The PDK used here is IHP SG13G2 with a modified .lib file: the timing, capacitance and power values were changed, while the .lef, .gds and wire RC files are unchanged. All results below are for the modified .lib, and differ from what the original PDK gives.

[config.mk]
export PLATFORM = ihp-sg13g2
export DESIGN_NAME = arb_req_queue_flat
export DESIGN_NICKNAME = d
export VERILOG_FILES = /design/src/rtl/arb_pkg.sv /design/src/rtl/arb_req_queue_if.sv /design/src/rtl/arb_req_fifo.sv /design/src/rtl/arb_req_queue.sv /design/src/flat_wrapper.sv
export SDC_FILE = /design/constraint.sdc
export NUM_CORES = 1
export LEC_CHECK = 0
export BUFFER_PORTS_ARGS = -buffer_cell sg13g2_buf_2
export CAP_MARGIN = 30
export CORE_AREA = 17 17 181 201
export DETAILED_ROUTE_END_ITERATION = 7
export DIE_AREA = 0 0 198 218
export LIB_FILES = /design/modified/sg13g2_stdcell_typ_1p20V_25C.lib
export SETUP_SLACK_MARGIN = 0.02
export SLEW_MARGIN = 10
export SYNTH_ARGS = -nofsm -noshare
export SYNTH_HDL_FRONTEND = slang
export SYNTH_HIERARCHICAL = 1
export SYNTH_SLANG_ARGS = --single-unit
[constraint.sdc]
create_clock -name clk -period 1 [get_ports clk]
set_input_delay 0.2 -clock clk [delete_from_list [all_inputs] [get_ports clk]]
set_output_delay 0.2 -clock clk [all_outputs]
set_load 0.01 [all_outputs]
[src/rtl/arb_pkg.sv]
`default_nettype none
// ============================================================================
// Module      : arb_pkg
// Description : Shared types for the arbiter request queue front end.
// Revision    : 1.0 - initial release
// ============================================================================
package arb_pkg;

    // Numbering matches the arbiter's A/B/C state encoding.
    typedef enum logic [1:0] {
        SRC_NONE = 2'd0,
        SRC_A    = 2'd1,
        SRC_B    = 2'd2,
        SRC_C    = 2'd3
    } src_e;

    localparam int NUM_CH = 3;

endpackage
`default_nettype wire

[src/rtl/arb_req_queue_if.sv]
`default_nettype none
// ============================================================================
// Module      : arb_req_queue_if
// Description : Push channels, arbiter request/grant lines and popped-word bus.
// Revision    : 1.0 - initial release
// ============================================================================
interface arb_req_queue_if #(
    parameter int DW = 8
);
    import arb_pkg::*;

    logic          a_valid;
    logic [DW-1:0] a_data;
    logic          a_ready;
    logic          b_valid;
    logic [DW-1:0] b_data;
    logic          b_ready;
    logic          c_valid;
    logic [DW-1:0] c_data;
    logic          c_ready;

    logic          a_req;
    logic          b_req;
    logic          c_req;
    logic          a_gnt;
    logic          b_gnt;
    logic          c_gnt;

    logic          out_valid;
    logic [DW-1:0] out_data;
    src_e          out_src;
    logic          gnt_err;

    modport master (
        output a_valid, a_data, b_valid, b_data, c_valid, c_data,
        output a_gnt, b_gnt, c_gnt,
        input  a_ready, b_ready, c_ready, a_req, b_req, c_req,
        input  out_valid, out_data, out_src, gnt_err
    );

    modport slave (
        input  a_valid, a_data, b_valid, b_data, c_valid, c_data,
        input  a_gnt, b_gnt, c_gnt,
        output a_ready, b_ready, c_ready, a_req, b_req, c_req,
        output out_valid, out_data, out_src, gnt_err
    );

endinterface
`default_nettype wire

[src/rtl/arb_req_fifo.sv]
`default_nettype none
// ============================================================================
// Module      : arb_req_fifo
// Description : Per-channel job FIFO, registered storage, combinational head.
// Revision    : 1.0 - initial release
// ============================================================================
module arb_req_fifo #(
    parameter int DW    = 8,
    parameter int DEPTH = 4
) (
    input  wire           clk,
    input  wire           rst,
    input  wire           i_push,
    input  wire  [DW-1:0] i_push_data,
    input  wire           i_pop,
    output logic [DW-1:0] o_head,
    output logic          o_full,
    output logic          o_empty
);

    localparam int c_PTR_W = (DEPTH > 1) ? $clog2(DEPTH) : 1;
    localparam int c_CNT_W = $clog2(DEPTH + 1);
    localparam logic [c_PTR_W-1:0] c_PTR_LAST = c_PTR_W'(DEPTH - 1);
    localparam logic [c_CNT_W-1:0] c_CNT_FULL = c_CNT_W'(DEPTH);

    logic [DW-1:0]      r_mem [DEPTH];
    logic [c_PTR_W-1:0] r_wr_ptr;
    logic [c_PTR_W-1:0] r_rd_ptr;
    logic [c_CNT_W-1:0] r_count;
    logic               w_do_push;
    logic               w_do_pop;

    assign o_full    = (r_count == c_CNT_FULL);
    assign o_empty   = (r_count == '0);
    assign o_head    = r_mem[r_rd_ptr];
    assign w_do_push = i_push & ~o_full;
    assign w_do_pop  = i_pop & ~o_empty;

    // Storage is not reset: the count alone decides which entries are live.
    always_ff @(posedge clk) begin
        if (w_do_push) begin
            r_mem[r_wr_ptr] <= i_push_data;
        end
    end

    always_ff @(posedge clk) begin
        if (rst) begin
            r_wr_ptr <= '0;
            r_rd_ptr <= '0;
            r_count  <= '0;
        end else begin
            if (w_do_push) begin
                r_wr_ptr <= (r_wr_ptr == c_PTR_LAST) ? '0 : r_wr_ptr + c_PTR_W'(1);
            end
            if (w_do_pop) begin
                r_rd_ptr <= (r_rd_ptr == c_PTR_LAST) ? '0 : r_rd_ptr + c_PTR_W'(1);
            end
            case ({w_do_push, w_do_pop})
                2'b10:   r_count <= r_count + c_CNT_W'(1);
                2'b01:   r_count <= r_count - c_CNT_W'(1);
                default: r_count <= r_count;
            endcase
        end
    end

endmodule
`default_nettype wire

[src/rtl/arb_req_queue.sv]
`default_nettype none
// ============================================================================
// Module      : arb_req_queue
// Description : Request-side front end for the 3-way priority arbiter.
// Revision    : 1.0 - initial release
// ============================================================================
module arb_req_queue
    import arb_pkg::*;
#(
    parameter int DW    = 8,
    parameter int DEPTH = 4
) (
    input  wire             clk,
    input  wire             rst,
    arb_req_queue_if.slave  bus
);

    logic [NUM_CH-1:0] w_valid;
    logic [NUM_CH-1:0] w_ready;
    logic [NUM_CH-1:0] w_req;
    logic [NUM_CH-1:0] w_gnt;
    logic [NUM_CH-1:0] w_eg;
    logic [NUM_CH-1:0] w_full;
    logic [NUM_CH-1:0] w_empty;
    logic [NUM_CH-1:0] w_push;
    logic [NUM_CH-1:0] w_pop;
    logic [DW-1:0]     w_push_data [NUM_CH];
    logic [DW-1:0]     w_head      [NUM_CH];
    logic [DW-1:0]     w_pop_data;
    src_e              w_src;
    logic              w_multi;
    logic              w_err;

    logic              r_out_valid;
    logic [DW-1:0]     r_out_data;
    src_e              r_out_src;
    logic              r_gnt_err;

    assign w_valid        = {bus.c_valid, bus.b_valid, bus.a_valid};
    assign w_gnt          = {bus.c_gnt, bus.b_gnt, bus.a_gnt};
    assign w_push_data[0] = bus.a_data;
    assign w_push_data[1] = bus.b_data;
    assign w_push_data[2] = bus.c_data;

    assign w_ready = ~w_full;
    assign w_req   = ~w_empty;
    assign w_push  = w_valid & w_ready;
    assign w_eg    = w_gnt & w_req;

    assign bus.a_ready = w_ready[0];
    assign bus.b_ready = w_ready[1];
    assign bus.c_ready = w_ready[2];
    assign bus.a_req   = w_req[0];
    assign bus.b_req   = w_req[1];
    assign bus.c_req   = w_req[2];

    for (genvar gi = 0; gi < NUM_CH; gi++) begin : g_fifo
        arb_req_fifo #(
            .DW    (DW),
            .DEPTH (DEPTH)
        ) u_fifo (
            .clk         (clk),
            .rst         (rst),
            .i_push      (w_push[gi]),
            .i_push_data (w_push_data[gi]),
            .i_pop       (w_pop[gi]),
            .o_head      (w_head[gi]),
            .o_full      (w_full[gi]),
            .o_empty     (w_empty[gi])
        );
    end

    // Fixed A > B > C resolution; a well-behaved arbiter never grants two at once.
    always_comb begin
        w_pop      = '0;
        w_src      = SRC_NONE;
        w_pop_data = '0;
        if (w_eg[0]) begin
            w_pop      = 3'b001;
            w_src      = SRC_A;
            w_pop_data = w_head[0];
        end else if (w_eg[1]) begin
            w_pop      = 3'b010;
            w_src      = SRC_B;
            w_pop_data = w_head[1];
        end else if (w_eg[2]) begin
            w_pop      = 3'b100;
            w_src      = SRC_C;
            w_pop_data = w_head[2];
        end
    end

    assign w_multi = (w_eg[0] & w_eg[1]) | (w_eg[0] & w_eg[2]) | (w_eg[1] & w_eg[2]);
    assign w_err   = (|(w_gnt & ~w_req)) | w_multi;

    always_ff @(posedge clk) begin
        if (rst) begin
            r_out_valid <= 1'b0;
            r_out_data  <= '0;
            r_out_src   <= SRC_NONE;
            r_gnt_err   <= 1'b0;
        end else begin
            r_out_valid <= |w_eg;
            r_out_src   <= w_src;
            if (|w_eg) begin
                r_out_data <= w_pop_data;
            end
            if (w_err) begin
                r_gnt_err <= 1'b1;
            end
        end
    end

    assign bus.out_valid = r_out_valid;
    assign bus.out_data  = r_out_data;
    assign bus.out_src   = r_out_src;
    assign bus.gnt_err   = r_gnt_err;

endmodule
`default_nettype wire

[src/flat_wrapper.sv]
// flat-port wrapper written by rule: the top's interface ports become plain ports
module arb_req_queue_flat import arb_pkg::*;
#(
    parameter int DW    = 8,
    parameter int DEPTH = 4
)
  (clk, rst, bus_a_valid, bus_a_data, bus_b_valid, bus_b_data, bus_c_valid, bus_c_data, bus_a_gnt, bus_b_gnt, bus_c_gnt, bus_a_ready, bus_b_ready, bus_c_ready, bus_a_req, bus_b_req, bus_c_req, bus_out_valid, bus_out_data, bus_out_src, bus_gnt_err);
  arb_req_queue_if #(.DW(DW)) bus_i ();
  input  wire clk;
  input  wire rst;
  input wire logic [$bits(bus_i.a_valid)-1:0] bus_a_valid;
  input wire logic [$bits(bus_i.a_data)-1:0] bus_a_data;
  input wire logic [$bits(bus_i.b_valid)-1:0] bus_b_valid;
  input wire logic [$bits(bus_i.b_data)-1:0] bus_b_data;
  input wire logic [$bits(bus_i.c_valid)-1:0] bus_c_valid;
  input wire logic [$bits(bus_i.c_data)-1:0] bus_c_data;
  input wire logic [$bits(bus_i.a_gnt)-1:0] bus_a_gnt;
  input wire logic [$bits(bus_i.b_gnt)-1:0] bus_b_gnt;
  input wire logic [$bits(bus_i.c_gnt)-1:0] bus_c_gnt;
  output wire logic [$bits(bus_i.a_ready)-1:0] bus_a_ready;
  output wire logic [$bits(bus_i.b_ready)-1:0] bus_b_ready;
  output wire logic [$bits(bus_i.c_ready)-1:0] bus_c_ready;
  output wire logic [$bits(bus_i.a_req)-1:0] bus_a_req;
  output wire logic [$bits(bus_i.b_req)-1:0] bus_b_req;
  output wire logic [$bits(bus_i.c_req)-1:0] bus_c_req;
  output wire logic [$bits(bus_i.out_valid)-1:0] bus_out_valid;
  output wire logic [$bits(bus_i.out_data)-1:0] bus_out_data;
  output wire logic [$bits(bus_i.out_src)-1:0] bus_out_src;
  output wire logic [$bits(bus_i.gnt_err)-1:0] bus_gnt_err;
  assign bus_i.a_valid = bus_a_valid;
  assign bus_i.a_data = bus_a_data;
  assign bus_i.b_valid = bus_b_valid;
  assign bus_i.b_data = bus_b_data;
  assign bus_i.c_valid = bus_c_valid;
  assign bus_i.c_data = bus_c_data;
  assign bus_i.a_gnt = bus_a_gnt;
  assign bus_i.b_gnt = bus_b_gnt;
  assign bus_i.c_gnt = bus_c_gnt;
  assign bus_a_ready = bus_i.a_ready;
  assign bus_b_ready = bus_i.b_ready;
  assign bus_c_ready = bus_i.c_ready;
  assign bus_a_req = bus_i.a_req;
  assign bus_b_req = bus_i.b_req;
  assign bus_c_req = bus_i.c_req;
  assign bus_out_valid = bus_i.out_valid;
  assign bus_out_data = bus_i.out_data;
  assign bus_out_src = bus_i.out_src;
  assign bus_gnt_err = bus_i.gnt_err;
  arb_req_queue #(.DW(DW), .DEPTH(DEPTH)) u_core (.clk(clk), .rst(rst), .bus(bus_i));
endmodule
[ihp-sg13g2_excerpts/config.mk]
# Some lines of ihp-sg13g2/config.mk
# The design's config.mk overrides what is set with ?=.
export DONT_USE_CELLS += \
sg13g2_lgcp_1 \
sg13g2_sighold \
sg13g2_slgcp_1 \
sg13g2_dfrbp_2
export CORE_MARGIN ?= 17.5
export PLACE_DENSITY ?= 0.65
export MIN_ROUTING_LAYER    ?= Metal2
export MAX_ROUTING_LAYER    ?= Metal5
[ihp-sg13g2_excerpts/tech.lef]
# Some lines of ihp-sg13g2/lef/sg13g2_tech.lef
LAYER Metal2
  TYPE ROUTING ;
  DIRECTION VERTICAL ;
  PITCH 0.48 ;
  WIDTH 0.20 ;
END Metal2
LAYER Metal3
  TYPE ROUTING ;
  DIRECTION HORIZONTAL ;
  PITCH 0.42 ;
  WIDTH 0.20 ;
END Metal3
LAYER Metal4
  TYPE ROUTING ;
  DIRECTION VERTICAL ;
  PITCH 0.48 ;
  WIDTH 0.20 ;
END Metal4
LAYER Metal5
  TYPE ROUTING ;
  DIRECTION HORIZONTAL ;
  PITCH 0.42 ;
  WIDTH 0.20 ;
END Metal5
# Some lines of ihp-sg13g2/lef/sg13g2_stdcell.lef
SITE CoreSite
  CLASS CORE ;
  SIZE 0.48 BY 3.78 ;
END CoreSite
[ihp-sg13g2_excerpts/setRC.tcl]
# Some lines of ihp-sg13g2/setRC.tcl
# Resistance in kohm and capacitance in pF, per um of wire. Final timing uses extracted values instead.
set_layer_rc -layer Metal2 -resistance 2.53519E-03 -capacitance 1.69121E-04
set_layer_rc -layer Metal3 -resistance 1.54329E-03 -capacitance 1.82832E-04
set_layer_rc -layer Metal4 -resistance 6.31424E-04 -capacitance 1.66454E-04
set_layer_rc -layer Metal5 -resistance 6.84051E-04 -capacitance 8.57431E-05
set_wire_rc -signal -resistance 2.07259E-03 -capacitance 1.73072E-04
set_wire_rc -clock -resistance 2.48603E-03 -capacitance 1.44812E-04
[ihp-sg13g2_excerpts/modified/cells.lib]
/* Modified .lib (not the original IHP SG13G2 values) */
/* An excerpt, not the whole library; the values are the modified ones that the flow read. Cells:
   for some kinds of gate, the type with the most total area after synthesis of run 1. It also
   covers part of the worst setup path after layout of run 1. Delay tables are given for some arcs
   of that path, cut to the rows and columns near its slews and loads. Further tables are examples,
   with their first few index points only. Everything else is left out. */
/* /design/modified/sg13g2_stdcell_typ_1p20V_25C.lib (modified) */
library (sg13g2_stdcell_typ_1p20V_25C) {
  delay_model : table_lookup;
  capacitive_load_unit (1,pf);
  leakage_power_unit : "1pW";
  time_unit : "1ns";
  voltage_unit : "1V";
  input_threshold_pct_fall : 50;
  input_threshold_pct_rise : 50;
  nom_voltage : 1.2;
  output_threshold_pct_fall : 50;
  output_threshold_pct_rise : 50;
  slew_lower_threshold_pct_fall : 20;
  slew_lower_threshold_pct_rise : 20;
  slew_upper_threshold_pct_fall : 80;
  slew_upper_threshold_pct_rise : 80;
  power_lut_template (POWER_7x7ds1) {
    variable_1 : input_transition_time;
    variable_2 : total_output_net_capacitance;
  }
  lu_table_template (TIMING_DELAY_7x7ds1) {
    variable_1 : input_net_transition;
    variable_2 : total_output_net_capacitance;
  }
  power_lut_template (passive_POWER_7x1ds1) {
    variable_1 : input_transition_time;
  }
  cell (sg13g2_a221oi_1) {
    area : 14.5152;
    cell_leakage_power : 236.784;
    pin (Y) {
      direction : "output";
      function : "!((A1*A2)+(B1*B2)+C1)";
      timing () {
        related_pin : "A1";
        timing_sense : negative_unate;
        timing_type : combinational;
        cell_rise (TIMING_DELAY_7x7ds1) {
          index_1 ("0.0186, 0.0966");
          index_2 ("0.001, 0.0234, 0.039");
          values ( \
            "0.0929073, 0.267395, 0.387081", \
            "0.117569, 0.293886, 0.41387" \
          );
        }
      }
    }
    pin (A1) {
      direction : "input";
      capacitance : 0.00278856;
    }
    pin (A2) {
      direction : "input";
      capacitance : 0.00282232;
    }
    pin (B1) {
      direction : "input";
      capacitance : 0.00274906;
    }
    pin (B2) {
      direction : "input";
      capacitance : 0.00283935;
    }
    pin (C1) {
      direction : "input";
      capacitance : 0.00268455;
    }
  }
  cell (sg13g2_and3_1) {
    area : 12.7008;
    cell_leakage_power : 266.925;
    pin (X) {
      direction : "output";
      function : "(A*B*C)";
      timing () {
        related_pin : "A";
        timing_sense : positive_unate;
        timing_type : combinational;
        cell_rise (TIMING_DELAY_7x7ds1) {
          index_1 ("0.0186, 0.0966, 0.174");
          index_2 ("0.001, 0.0234, 0.039");
          values ( \
            "0.0539402, 0.0993048, 0.125683", \
            "0.07302, 0.118691, 0.145241", \
            "0.0869094, 0.133501, 0.160065" \
          );
        }
      }
    }
    pin (A) {
      direction : "input";
      capacitance : 0.00251036;
    }
    pin (B) {
      direction : "input";
      capacitance : 0.00248927;
    }
    pin (C) {
      direction : "input";
      capacitance : 0.00249726;
    }
  }
  cell (sg13g2_buf_2) {
    area : 9.072;
    pin (X) {
      direction : "output";
      function : "A";
      timing () {
        related_pin : "A";
        timing_sense : positive_unate;
        timing_type : combinational;
        cell_rise (TIMING_DELAY_7x7ds1) {
          index_1 ("0.0186, 0.0966, 0.174");
          index_2 ("0.001, 0.0468");
          values ( \
            "0.0521435, 0.117368", \
            "0.0869628, 0.153192", \
            "0.109492, 0.177099" \
          );
        }
      }
    }
    pin (A) {
      direction : "input";
      capacitance : 0.00280261;
    }
  }
  cell (sg13g2_buf_8) {
    area : 23.5872;
    cell_leakage_power : 935.132;
    pin (X) {
      direction : "output";
      function : "A";
      internal_power () {
        related_pin : "A";
        rise_power (POWER_7x7ds1) {
          index_1 ("0.0186, 0.0966");
          index_2 ("0.001, 0.1872, 0.312");
          values ( \
            "0.0512993, 0.0571664, 0.0574632", \
            "0.0502888, 0.0543486, 0.0557523" \
          );
        }
      }
    }
    pin (A) {
      direction : "input";
      capacitance : 0.00916538;
    }
  }
  cell (sg13g2_dfrbpq_1) {
    area : 48.9888;
    cell_leakage_power : 663.671;
    pin (Q) {
      direction : "output";
      function : "IQ";
    }
    pin (CLK) {
      direction : "input";
      capacitance : 0.00276968;
      internal_power () {
        rise_power (passive_POWER_7x1ds1) {
          index_1 ("0.0186, 0.0966, 0.174");
          values ( \
            "0.0108259, 0.0104473, 0.0104732" \
          );
        }
      }
    }
    pin (D) {
      direction : "input";
      capacitance : 0.00141962;
    }
    pin (RESET_B) {
      direction : "input";
      capacitance : 0.00508666;
    }
    ff (IQ,IQN) {
      clear : "RESET_B'";
      clocked_on : "CLK";
      next_state : "D";
    }
  }
  cell (sg13g2_dfrbpq_2) {
    area : 50.8032;
    pin (Q) {
      direction : "output";
      function : "IQ";
      timing () {
        related_pin : "CLK";
        timing_sense : non_unate;
        timing_type : rising_edge;
        cell_fall (TIMING_DELAY_7x7ds1) {
          index_1 ("0.0186, 0.0966, 0.174");
          index_2 ("0.001, 0.0468, 0.078");
          values ( \
            "0.103414, 0.142085, 0.163821", \
            "0.126711, 0.165338, 0.187098", \
            "0.142407, 0.18103, 0.202793" \
          );
        }
      }
    }
    pin (CLK) {
      direction : "input";
      capacitance : 0.00277906;
    }
    pin (D) {
      direction : "input";
      capacitance : 0.00142328;
    }
    pin (RESET_B) {
      direction : "input";
      capacitance : 0.00513072;
    }
    ff (IQ,IQN) {
      clear : "RESET_B'";
      clocked_on : "CLK";
      next_state : "D";
    }
  }
  cell (sg13g2_inv_1) {
    area : 5.4432;
    cell_leakage_power : 144.277;
    pin (Y) {
      direction : "output";
      function : "!(A)";
    }
    pin (A) {
      direction : "input";
      capacitance : 0.00278143;
    }
  }
  cell (sg13g2_inv_4) {
    area : 10.8864;
    pin (Y) {
      direction : "output";
      function : "!(A)";
      timing () {
        related_pin : "A";
        timing_sense : negative_unate;
        timing_type : combinational;
        cell_fall (TIMING_DELAY_7x7ds1) {
          index_1 ("0.0186, 0.0966, 0.174");
          index_2 ("0.001, 0.0936");
          values ( \
            "0.0157767, 0.0699509", \
            "0.0310209, 0.114147", \
            "0.0387359, 0.147078" \
          );
        }
      }
    }
    pin (A) {
      direction : "input";
      capacitance : 0.0108845;
    }
  }
  cell (sg13g2_mux2_1) {
    area : 18.144;
    cell_leakage_power : 660.189;
    pin (X) {
      direction : "output";
      function : "(!S*A0)+(S*A1)";
      timing () {
        related_pin : "A0";
        timing_sense : positive_unate;
        timing_type : combinational;
        cell_rise (TIMING_DELAY_7x7ds1) {
          index_1 ("0.0186, 0.0966, 0.174");
          index_2 ("0.001, 0.0234");
          values ( \
            "0.0590995, 0.111927", \
            "0.0856657, 0.138743", \
            "0.103744, 0.157489" \
          );
        }
      }
      internal_power () {
        related_pin : "S";
        rise_power (POWER_7x7ds1) {
          index_1 ("0.0186, 0.0966, 0.174");
          index_2 ("0.001, 0.0234, 0.039");
          values ( \
            "0.00835063, 0.00870078, 0.00872608", \
            "0.0082666, 0.00859899, 0.00865272", \
            "0.00823789, 0.00850515, 0.00856182" \
          );
        }
      }
    }
    pin (A0) {
      direction : "input";
      capacitance : 0.00233566;
    }
    pin (A1) {
      direction : "input";
      capacitance : 0.00242307;
    }
    pin (S) {
      direction : "input";
      capacitance : 0.00424226;
    }
  }
  cell (sg13g2_nand2b_1) {
    area : 9.072;
    cell_leakage_power : 236.657;
    pin (Y) {
      direction : "output";
      function : "!(!A_N*B)";
      timing () {
        related_pin : "A_N";
        timing_sense : positive_unate;
        timing_type : combinational;
        cell_rise (TIMING_DELAY_7x7ds1) {
          index_1 ("0.0186, 0.0966");
          index_2 ("0.001, 0.0234, 0.039");
          values ( \
            "0.030733, 0.0693622, 0.0950396", \
            "0.0504102, 0.0893762, 0.115164" \
          );
        }
      }
    }
    pin (A_N) {
      direction : "input";
      capacitance : 0.00188343;
    }
    pin (B) {
      direction : "input";
      capacitance : 0.00254131;
    }
  }
  cell (sg13g2_nor2_1) {
    area : 7.2576;
    cell_leakage_power : 131.019;
    pin (Y) {
      direction : "output";
      function : "!(A+B)";
    }
    pin (A) {
      direction : "input";
      capacitance : 0.00297987;
    }
    pin (B) {
      direction : "input";
      capacitance : 0.00286068;
    }
  }
  cell (sg13g2_nor3_2) {
    area : 16.3296;
    pin (Y) {
      direction : "output";
      function : "!(A+B+C)";
      timing () {
        related_pin : "A";
        timing_sense : negative_unate;
        timing_type : combinational;
        cell_rise (TIMING_DELAY_7x7ds1) {
          index_1 ("0.0186, 0.0966, 0.174");
          index_2 ("0.001, 0.0468");
          values ( \
            "0.0579509, 0.227846", \
            "0.078759, 0.250553", \
            "0.0911132, 0.268595" \
          );
        }
      }
    }
    pin (A) {
      direction : "input";
      capacitance : 0.0056445;
    }
    pin (B) {
      direction : "input";
      capacitance : 0.00563676;
    }
    pin (C) {
      direction : "input";
      capacitance : 0.00546041;
    }
  }
  cell (sg13g2_o21ai_1) {
    area : 9.072;
    cell_leakage_power : 184.894;
    pin (Y) {
      direction : "output";
      function : "!((A1+A2)*B1)";
      timing () {
        related_pin : "A1";
        timing_sense : negative_unate;
        timing_type : combinational;
        cell_rise (TIMING_DELAY_7x7ds1) {
          index_1 ("0.0186, 0.0966");
          index_2 ("0.001, 0.0234");
          values ( \
            "0.070852, 0.237045", \
            "0.101069, 0.271394" \
          );
        }
      }
    }
    pin (A1) {
      direction : "input";
      capacitance : 0.00387728;
    }
    pin (A2) {
      direction : "input";
      capacitance : 0.00384169;
    }
    pin (B1) {
      direction : "input";
      capacitance : 0.00369107;
    }
  }
  cell (sg13g2_or3_1) {
    area : 12.7008;
    cell_leakage_power : 321.877;
    pin (X) {
      direction : "output";
      function : "(A+B+C)";
      timing () {
        related_pin : "A";
        timing_sense : positive_unate;
        timing_type : combinational;
        cell_rise (TIMING_DELAY_7x7ds1) {
          index_1 ("0.0186, 0.0966, 0.174");
          index_2 ("0.001, 0.0234");
          values ( \
            "0.0574552, 0.117655", \
            "0.0938434, 0.154395", \
            "0.118583, 0.180106" \
          );
        }
      }
    }
    pin (A) {
      direction : "input";
      capacitance : 0.00298336;
    }
    pin (B) {
      direction : "input";
      capacitance : 0.00290677;
    }
    pin (C) {
      direction : "input";
      capacitance : 0.00276354;
    }
  }
  cell (sg13g2_tiehi) {
    area : 7.2576;
    cell_leakage_power : 124.261;
    pin (L_HI) {
      direction : "output";
      function : "1";
    }
  }
  cell (sg13g2_xnor2_1) {
    area : 14.5152;
    cell_leakage_power : 498.604;
    pin (Y) {
      direction : "output";
      function : "!(A^B)";
      timing () {
        related_pin : "A";
        timing_sense : non_unate;
        timing_type : combinational;
        cell_rise (TIMING_DELAY_7x7ds1) {
          index_1 ("0.0186, 0.0966, 0.174");
          index_2 ("0.001, 0.0234, 0.039");
          values ( \
            "0.0533082, 0.182687, 0.27082", \
            "0.080299, 0.214211, 0.302701", \
            "0.0970663, 0.24144, 0.330694" \
          );
        }
      }
    }
    pin (A) {
      direction : "input";
      capacitance : 0.00562179;
    }
    pin (B) {
      direction : "input";
      capacitance : 0.00508831;
    }
  }
}
(results with the modified .lib)
### Use of the excerpt's cells after synthesis of run 1

Instances and area:

| cell | count | total area (um^2) |
|---|---|---|
| dfrbpq_1 | 135 | 6,613.5 |
| mux2_1 | 75 | 1,360.8 |
| buf_8 | 10 | 235.9 |
| nor2_1 | 32 | 232.2 |
| a221oi_1 | 12 | 174.2 |
| inv_1 | 31 | 168.7 |
| o21ai_1 | 18 | 163.3 |
| nand2b_1 | 12 | 108.9 |
| xnor2_1 | 6 | 87.1 |
| nor3_2 | 4 | 65.3 |
| and3_1 | 4 | 50.8 |
| or3_1 | 4 | 50.8 |
| tiehi | 4 | 29.0 |
| types not in the excerpt (18) | 146 | 2,340.6 |
| all cells | 493 | 11,681.1 |

### Slew, load and delay along the final worst setup path of run 1

Loads are pin plus wire capacitance. Wire resistance can move a delay away from a plain table lookup.

| launch | value |
|---|---|
| path kind | register -> output |
| clock arrival at the launching flip-flop | 0.3456 ns |

Arc by arc:

| cell | timing arc | edge in and out | wire delay to the input (ns) | input slew (ns) | fanout | output load (pF) | cell delay (ns) |
|---|---|---|---|---|---|---|---|
| dfrbpq_2 | CLK to Q | rise to fall | 0.0000 | 0.0247 | 7 | 0.0295 | 0.1291 |
| nor3_2 | A to Y | fall to rise | 0.0003 | 0.0358 | 2 | 0.0090 | 0.0924 |
| buf_2 | A to X | rise to rise | 0.0001 | 0.0754 | 2 | 0.0177 | 0.1015 |
| inv_4 | A to Y | rise to fall | 0.0003 | 0.0444 | 1 | 0.0197 | 0.0335 |
| buf_8 | A to X | fall to fall | 0.0005 | 0.0239 | 1 | 0.0126 | 0.0648 |

| end of the path | value |
|---|---|
| data arrival time | 0.7681 ns |
| required time | 0.8000 ns |
| setup slack | 0.0319 ns |

(results with the modified .lib)
==> results of run 1 <==
## metal layers
metal | GRT usage (%) | up-vias | share of wire (%)
Metal3 | 9.57 | 60 | 41
Metal2 | 16.8 | 1968 | 57
Metal1 | - | 2329 | -
Metal5 | 0 | - | 0
Metal4 | 0 | 0 | 1.7
## path summary, 6_finish.rpt
path	to	slack, ns	depth (start not counted)
worst max-delay path	bus_c_req	0.03	4
worst min-delay path	u_core/g_fifo[2].u_fifo/r_mem[1][0]	0.02	2
worst max register to register	u_core/g_fifo[2].u_fifo/r_count[0]	0.06	10
worst min register to register	u_core/g_fifo[2].u_fifo/r_mem[0][7]	0.20	1
## registers in the layout, indices dropped and copies added, names as in the netlist, named ones only
| signal | cells |
|---|---|
| u_core/g_fifo.u_fifo/r_mem | 96 |
| u_core/g_fifo.u_fifo/r_count | 9 |
| u_core/bus.out_data | 8 |
| u_core/g_fifo.u_fifo/r_rd_ptr | 6 |
| u_core/g_fifo.u_fifo/r_wr_ptr | 6 |
| u_core/bus.out_src | 2 |
| u_core/bus.gnt_err | 1 |
| u_core/bus.out_valid | 1 |
## stage by stage
stage | cell area, sq um | TNS [ns] | utilization [%] | hold WS, ns | setup slack [ns]
5_1_grt | 15300 | -0.0563 | 51.6 | 0.00186 | -0.0156
2_1_floorplan | 12700 | 0 | - | 0.193 | 0.0401
4_1_cts | 15000 | -0.00151 | 50.4 | 0.000432 | -0.00151
3_5_place_dp | 13200 | 0 | 44.5 | 0.200 | 0.00200
6_report | 15300 | 0 | 51.6 | 0.0208 | 0.0319
3_3_place_gp | 13200 | 0 | 44.5 | 0.199 | 0.0248
## final cells by class
class / instances / area (sq um)
fillers: 1626 / 14400
flip-flops and latches: 135 / 6630
multi-input cells: 300 / 4570
clock buffers: 56 / 1570
repair buffers: 126 / 1390
tie cells: 135 / 980
inverters: 31 / 178
## logic make-up (layout without fill, tap and decap cells)
logic type | Yosys count | after routing | synth area share (%)
flip-flops | 135 | 135 | 56.6
multiplexers | 123 | 123 | 23.6
AND/OR/NAND/NOR | 119 | 119 | 9.43
buffers and inverters | 54 | 213 | 4.64
AO/OA/AOI/OAI | 49 | 49 | 4.36
XOR/XNOR | 9 | 9 | 1.12
other | 4 | 135 | 0.249
## worst register-to-register path, stage delays in order, from the launching register on
cell      delay, ns
dfrbpq_2       0.12
nor3_2         0.09
buf_2          0.08
nor2b_2        0.04
nand2b_2       0.08
nor2_2         0.10
buf_1          0.10
mux2_1         0.07
nor2_1         0.03
or3_1          0.13
a21oi_2        0.05
## timing repair
item | 4_1_cts | 5_1_grt
pin swaps | 3 | 9
setup buffers | 7 | 17
endpoints found under the hold margin | 11 | 8
setup endpoints to repair | 5 | 34
gates resized for setup | 13 | 26
hold buffers | 6 | 5
## synth_stat cells
master | number | area share, %
nor3_2 | 4 | 0.56
nor4_1 | 3 | 0.28
nor3_1 | 7 | 0.54
a221oi_1 | 12 | 1.5
nand2_1 | 12 | 0.75
nor2_1 | 32 | 2.0
buf_1 | 7 | 0.43
inv_1 | 31 | 1.4
and2_1 | 2 | 0.16
tiehi | 4 | 0.25
nand3_1 | 3 | 0.23
or3_2 | 1 | 0.12
or2_2 | 1 | 0.093
mux2_2 | 24 | 4.1
buf_4 | 6 | 0.75
nand3b_1 | 4 | 0.43
nand2b_1 | 12 | 0.93
xor2_1 | 3 | 0.37
nor2b_2 | 3 | 0.33
buf_8 | 10 | 2.0
a21oi_1 | 19 | 1.5
o21ai_1 | 18 | 1.4
or2_1 | 4 | 0.31
mux2_1 | 75 | 12
dfrbpq_1 | 135 | 57
nand2b_2 | 1 | 0.12
xnor2_1 | 6 | 0.75
mux4_1 | 24 | 7.8
and3_1 | 4 | 0.43
nor2b_1 | 22 | 1.7
or3_1 | 4 | 0.43
## power groups by stage
stage          Clock (mW)  Combinational (mW)  Sequential, mW
2_1_floorplan           0                1.31            9.16
3_3_place_gp            0                1.71            9.31
3_5_place_dp            0                1.75            9.36
4_1_cts              8.88                1.82            9.31
5_1_grt              9.16                2.09            9.40
6_report             8.82                1.91            9.30
==> impl_metrics.yaml, run 1 <==
setup_path:
  path_cells: "nor3_2, buf_2, inv_4, buf_8"
  crit_arrival_ns: 0.77
  crit_fanout: 7
  cp.required_ns: 0.80
  cp_slowest_cell: "dfrbpq_2"
  cp_top_family: "buffers and inverters"
  slowest_delay_ns: 0.13
  critical_path_class: "reg -> out"
  r2r_start: "u_core/g_fifo[1].u_fifo/r_count[2]"
  crit_path_start: "u_core/g_fifo[2].u_fifo/r_count[2]"
  startpoint_type: "flip-flop"
  path_buf_inv: 3
  cp-end-kind: "primary output"
placement:
  numPortBuffers: 49
  gp_congestion: 0.470
  dp.final_hpwl_mm: 14.6
  dp.cells: 692
power:
  p_int_mw: 16.9
  p_leak_nw: 2060
  power.switching_mw: 3.15
  ir_worst_vdd_v: 0.0123
  power.total_mw: 20.0
  p_sw_share_pct: 15.7
  clock_power_share_pct: 44.0
  power_frac_comb_pct: 9.6
  p_seq_share_pct: 46.4
  powerDensity_nw_per_um2: 1310
timing:
  slew_viol_final: 0
  hold_viol_final: 0
  drv_fanout: 1
  period_share_pct: 96.8
  rsz0062_at_grt: "true"
  max_freq_ghz: 1.03
  skew_ns: 0.00708
  final.min_clock_period_ns: 0.968
  tightest_slew_ns: 0.285
  relSlewSlack_pct: 88.7
  setup_violations: 0
floorplanning:
  nWellTaps: 0
  dieArea_sq_um: 43200
  core_sq_um: 29700
  die_w_microns: 198
  num_io_pins: 50
  start_util_pct: 39.3
  fp.dieH_microns: 218
  num_rows: 48
grt:
  grt_max_degree: 17
  grt-ovfl-total: 0
  grt_pass1_vias: 4684
  grtUsageTotal_pct: 6.41
  antenna_found_initial: 0
  grt_pass1_wl_mm: 31.6
cts:
  cts-htree-levels: 5
  numCtsBuffers: 49
  cts_tree: "done"
  clkLatencyLatePin_ns: 0.35
  clk_pin_slew_ns: 0.02
  clock_tree.root_cell: "buf_8"
  clock-sinks: 135
  clockBufferDepth: 3
route:
  ant_nets: 0
  dr_wl_metal3_mm: 8.37
  wl_metal2_mm: 11.8
  num_vias: 4357
  firstDrtPassIters: 4
  avgRoutedWirePerCell_microns: 26.2
  wl_mm: 20.5
  dr_wl_metal4_microns: 342
  drc_errors: 0
  initialDrtViolationCount: 188
  via_per_inst: 5.56
final_layout:
  final_common_cell: "tiehi"
  final_cell_mix: "135 x tiehi, 126 x dfrbpq_1, 75 x mux2_1"
  nets: 810
  area_delta_synth_final_pct: 31.1
  diodes: 0
  drive_gt1_share_pct: 24.5
  final_cells: 783
run_status:
  outcome: "finished, violations left"
  violations: "fanout limit"
hold_path:
  worstHoldStart: "bus_c_data[0]"
  hold_class: "in -> reg"
job:
  maxCapViolCount: 0
synth:
  synth_area_sq_um: 11700
  syn_avg_cell_area_sq_um: 23.7
  yosys_warnings: 7
  synthDistinctLibCells: 31
  ys_seq_area_share_pct: 56.6
  ys_seq_elements: 135
  synthCells: 493
No activity file was read; power rests on OpenSTA's default activity.
==> inputs of run 2 (changes only) <==
Settings changed: CORE_AREA 17 17 181 201 to 17 17 169 187, DIE_AREA 0 0 198 218 to 0 0 186 204, PLACE_DENSITY from default to 0.69.
(results with the modified .lib)
==> run 2 against run 1 <==
The run still ends with fanout limit unresolved. Die area is 12% lower. Register-to-register slack hardly changed. Final cell count is 0.77% lower. Critical path depth stayed put. Count of clock-buffer cells in the layout stayed put. Via count is 1.1% lower. First-iteration DRC count is 13% lower. Sequential share of layout area is 0.20 points higher. Non-clock buffer count is 6 lower. Critical path type unchanged. Critical endpoint is now bus_a_req. Largest cell class unchanged.
==> impl_metrics.yaml, run 2 (synthesis results as in run 1) <==
run_status:
  outcome: "finished, violations left"
  violations: "fanout limit"
timing:
  setup_violations: 0
  max_freq_ghz: 1.05
  tightest_slew_ns: 0.276
  rsz0062_at_grt: "true"
  slew_viol_final: 0
  period_share_pct: 94.9
  drv_fanout: 1
  final.min_clock_period_ns: 0.949
  hold_viol_final: 0
  whs_ns: 0.0168
  relSlewSlack_pct: 89.0
  skew_ns: 0.00442
setup_path:
  path_cells: "nor3_2, buf_2, inv_2, buf_8"
  slowest_delay_ns: 0.13
  path_buf_inv: 3
  cp_slowest_cell: "dfrbpq_2"
  critical_path_class: "reg -> out"
  startpoint_type: "flip-flop"
  crit_fanout: 6
  cp-end-kind: "primary output"
  cp_top_family: "buffers and inverters"
  cp.required_ns: 0.80
  crit_arrival_ns: 0.75
cts:
  clk_pin_slew_ns: 0.02
  clockBufferDepth: 3
  cts_tree: "done"
  clkLatencyLatePin_ns: 0.35
  clock_tree.root_cell: "buf_8"
  clock-sinks: 135
  cts-htree-levels: 5
  numCtsBuffers: 49
placement:
  gp_congestion: 0.471
  dp.final_hpwl_mm: 14.1
  numPortBuffers: 49
  dp.cells: 690
  place_area_sq_um: 13200
floorplanning:
  core_sq_um: 25200
  num_io_pins: 50
  nWellTaps: 0
  num_rows: 44
  start_util_pct: 46.3
  fp.dieH_microns: 204
  die_w_microns: 186
  dieArea_sq_um: 37900
final_layout:
  final_cell_mix: "135 x tiehi, 126 x dfrbpq_1, 75 x mux2_1"
  multi_input_area_sq_um: 4550
  largest_reg_flops: 96
  fin_area_sq_um: 15200
  nets: 804
  regMostFlops: "u_core/g_fifo.u_fifo/r_mem"
  drive_gt1_share_pct: 24.2
  area_delta_synth_final_pct: 30.5
  diodes: 0
  ff_latch_area_sq_um: 6630
  nFillCells: 1219
  final_common_cell: "tiehi"
  final_cells: 777
grt:
  grtUsageTotal_pct: 7.22
  grt_pass1_wl_mm: 31.3
  grt_max_degree: 17
  grt_pass1_vias: 4586
  grt-ovfl-total: 0
  antenna_found_initial: 0
route:
  via_per_inst: 5.54
  drc_errors: 0
  wl_metal2_mm: 11.7
  route.top_layer_used: "Metal4"
  ant_nets: 0
  dr_wl_metal4_microns: 233
  dr_wl_metal3_mm: 8.18
  num_vias: 4307
  avgRoutedWirePerCell_microns: 25.9
  initialDrtViolationCount: 163
  firstDrtPassIters: 4
  wl_mm: 20.1
power:
  p_leak_nw: 1500
  p_int_mw: 16.9
  p_seq_share_pct: 46.5
  power.switching_mw: 3.13
  clock_power_share_pct: 44.0
  p_sw_share_pct: 15.6
  power_frac_comb_pct: 9.5
  powerDensity_nw_per_um2: 1310
  ir_worst_vdd_v: 0.0183
job:
  maxCapViolCount: 0
hold_path:
  hold_class: "in -> reg"
-- run 2: cell type report --
| class | count | area share, % |
|---|---|---|
| Multi-Input combinational cell | 300 | 29.9 |
| Tie cell | 135 | 6.43 |
| Timing Repair Buffer | 120 | 8.74 |
| Clock buffer | 56 | 10.3 |
| Sequential cell | 135 | 43.5 |
| Inverter | 31 | 1.17 |
-- run 2: through the flow --
stage               utilization (%)  setup slack [ns]  total power, mW  setup TNS, ns
floorplan                         -            0.0401             10.5              0
global placement               52.5            0.0601             11.0              0
detailed placement             52.5            0.0157             11.1              0
CTS                            59.3           0.00995             20.0              0
global route                   60.4           -0.0237             20.6        -0.0437
finish                         60.4            0.0512             20.0              0
-- run 2: repair_timing --
action                                  in CTS  in global routing
pin swaps                                    3                  7
setup buffers                               10                 13
hold buffers                                 2                  7
cloned                                       0                  0
endpoints found under the hold margin        3                  9
endpoints found under the setup margin       4                 56
resized for setup                           11                 23
-- run 2: worst reg2reg max path, stage by stage (launching register included) --
cell and delay (ns):
dfrbpq_2 0.13, nand2b_2 0.06, nor2_2 0.03, nor2b_2 0.05, o21ai_1 0.15, buf_1 0.11
nor3_2 0.10, buf_8 0.10, mux2_1 0.12
-- run 2: path summary, 6_finish.rpt --
path,to,slack [ns],cells after the start,startpoint
worst max-delay path,bus_a_req,0.05,4,u_core/g_fifo[0].u_fifo/r_count[2]
worst min register to register,u_core/g_fifo[1].u_fifo/r_mem[1][1],0.20,1,u_core/g_fifo[1].u_fifo/r_mem[1][1]
worst max register to register,u_core/g_fifo[0].u_fifo/r_mem[0][1],0.07,8,u_core/g_fifo[0].u_fifo/r_count[0]
worst min-delay path,u_core/g_fifo[2].u_fifo/r_mem[0][7],0.02,2,bus_c_data[7]
-- run 2: power groups by stage --
stage	combinational (mW)	sequential [mW]	clock (mW)
3_3_place_gp	1.70	9.29	0
6_report	1.90	9.30	8.80
5_1_grt	2.07	9.40	9.15
4_1_cts	1.82	9.31	8.88
3_5_place_dp	1.75	9.35	0
2_1_floorplan	1.31	9.16	0
-- run 2: layer usage --
metal / track usage (%) / vias to the layer above
Metal1: - / 2313
Metal2: 19.0 / 1940
Metal3: 10.7 / 54
Metal4: 0 / 0
Metal5: 0 / -
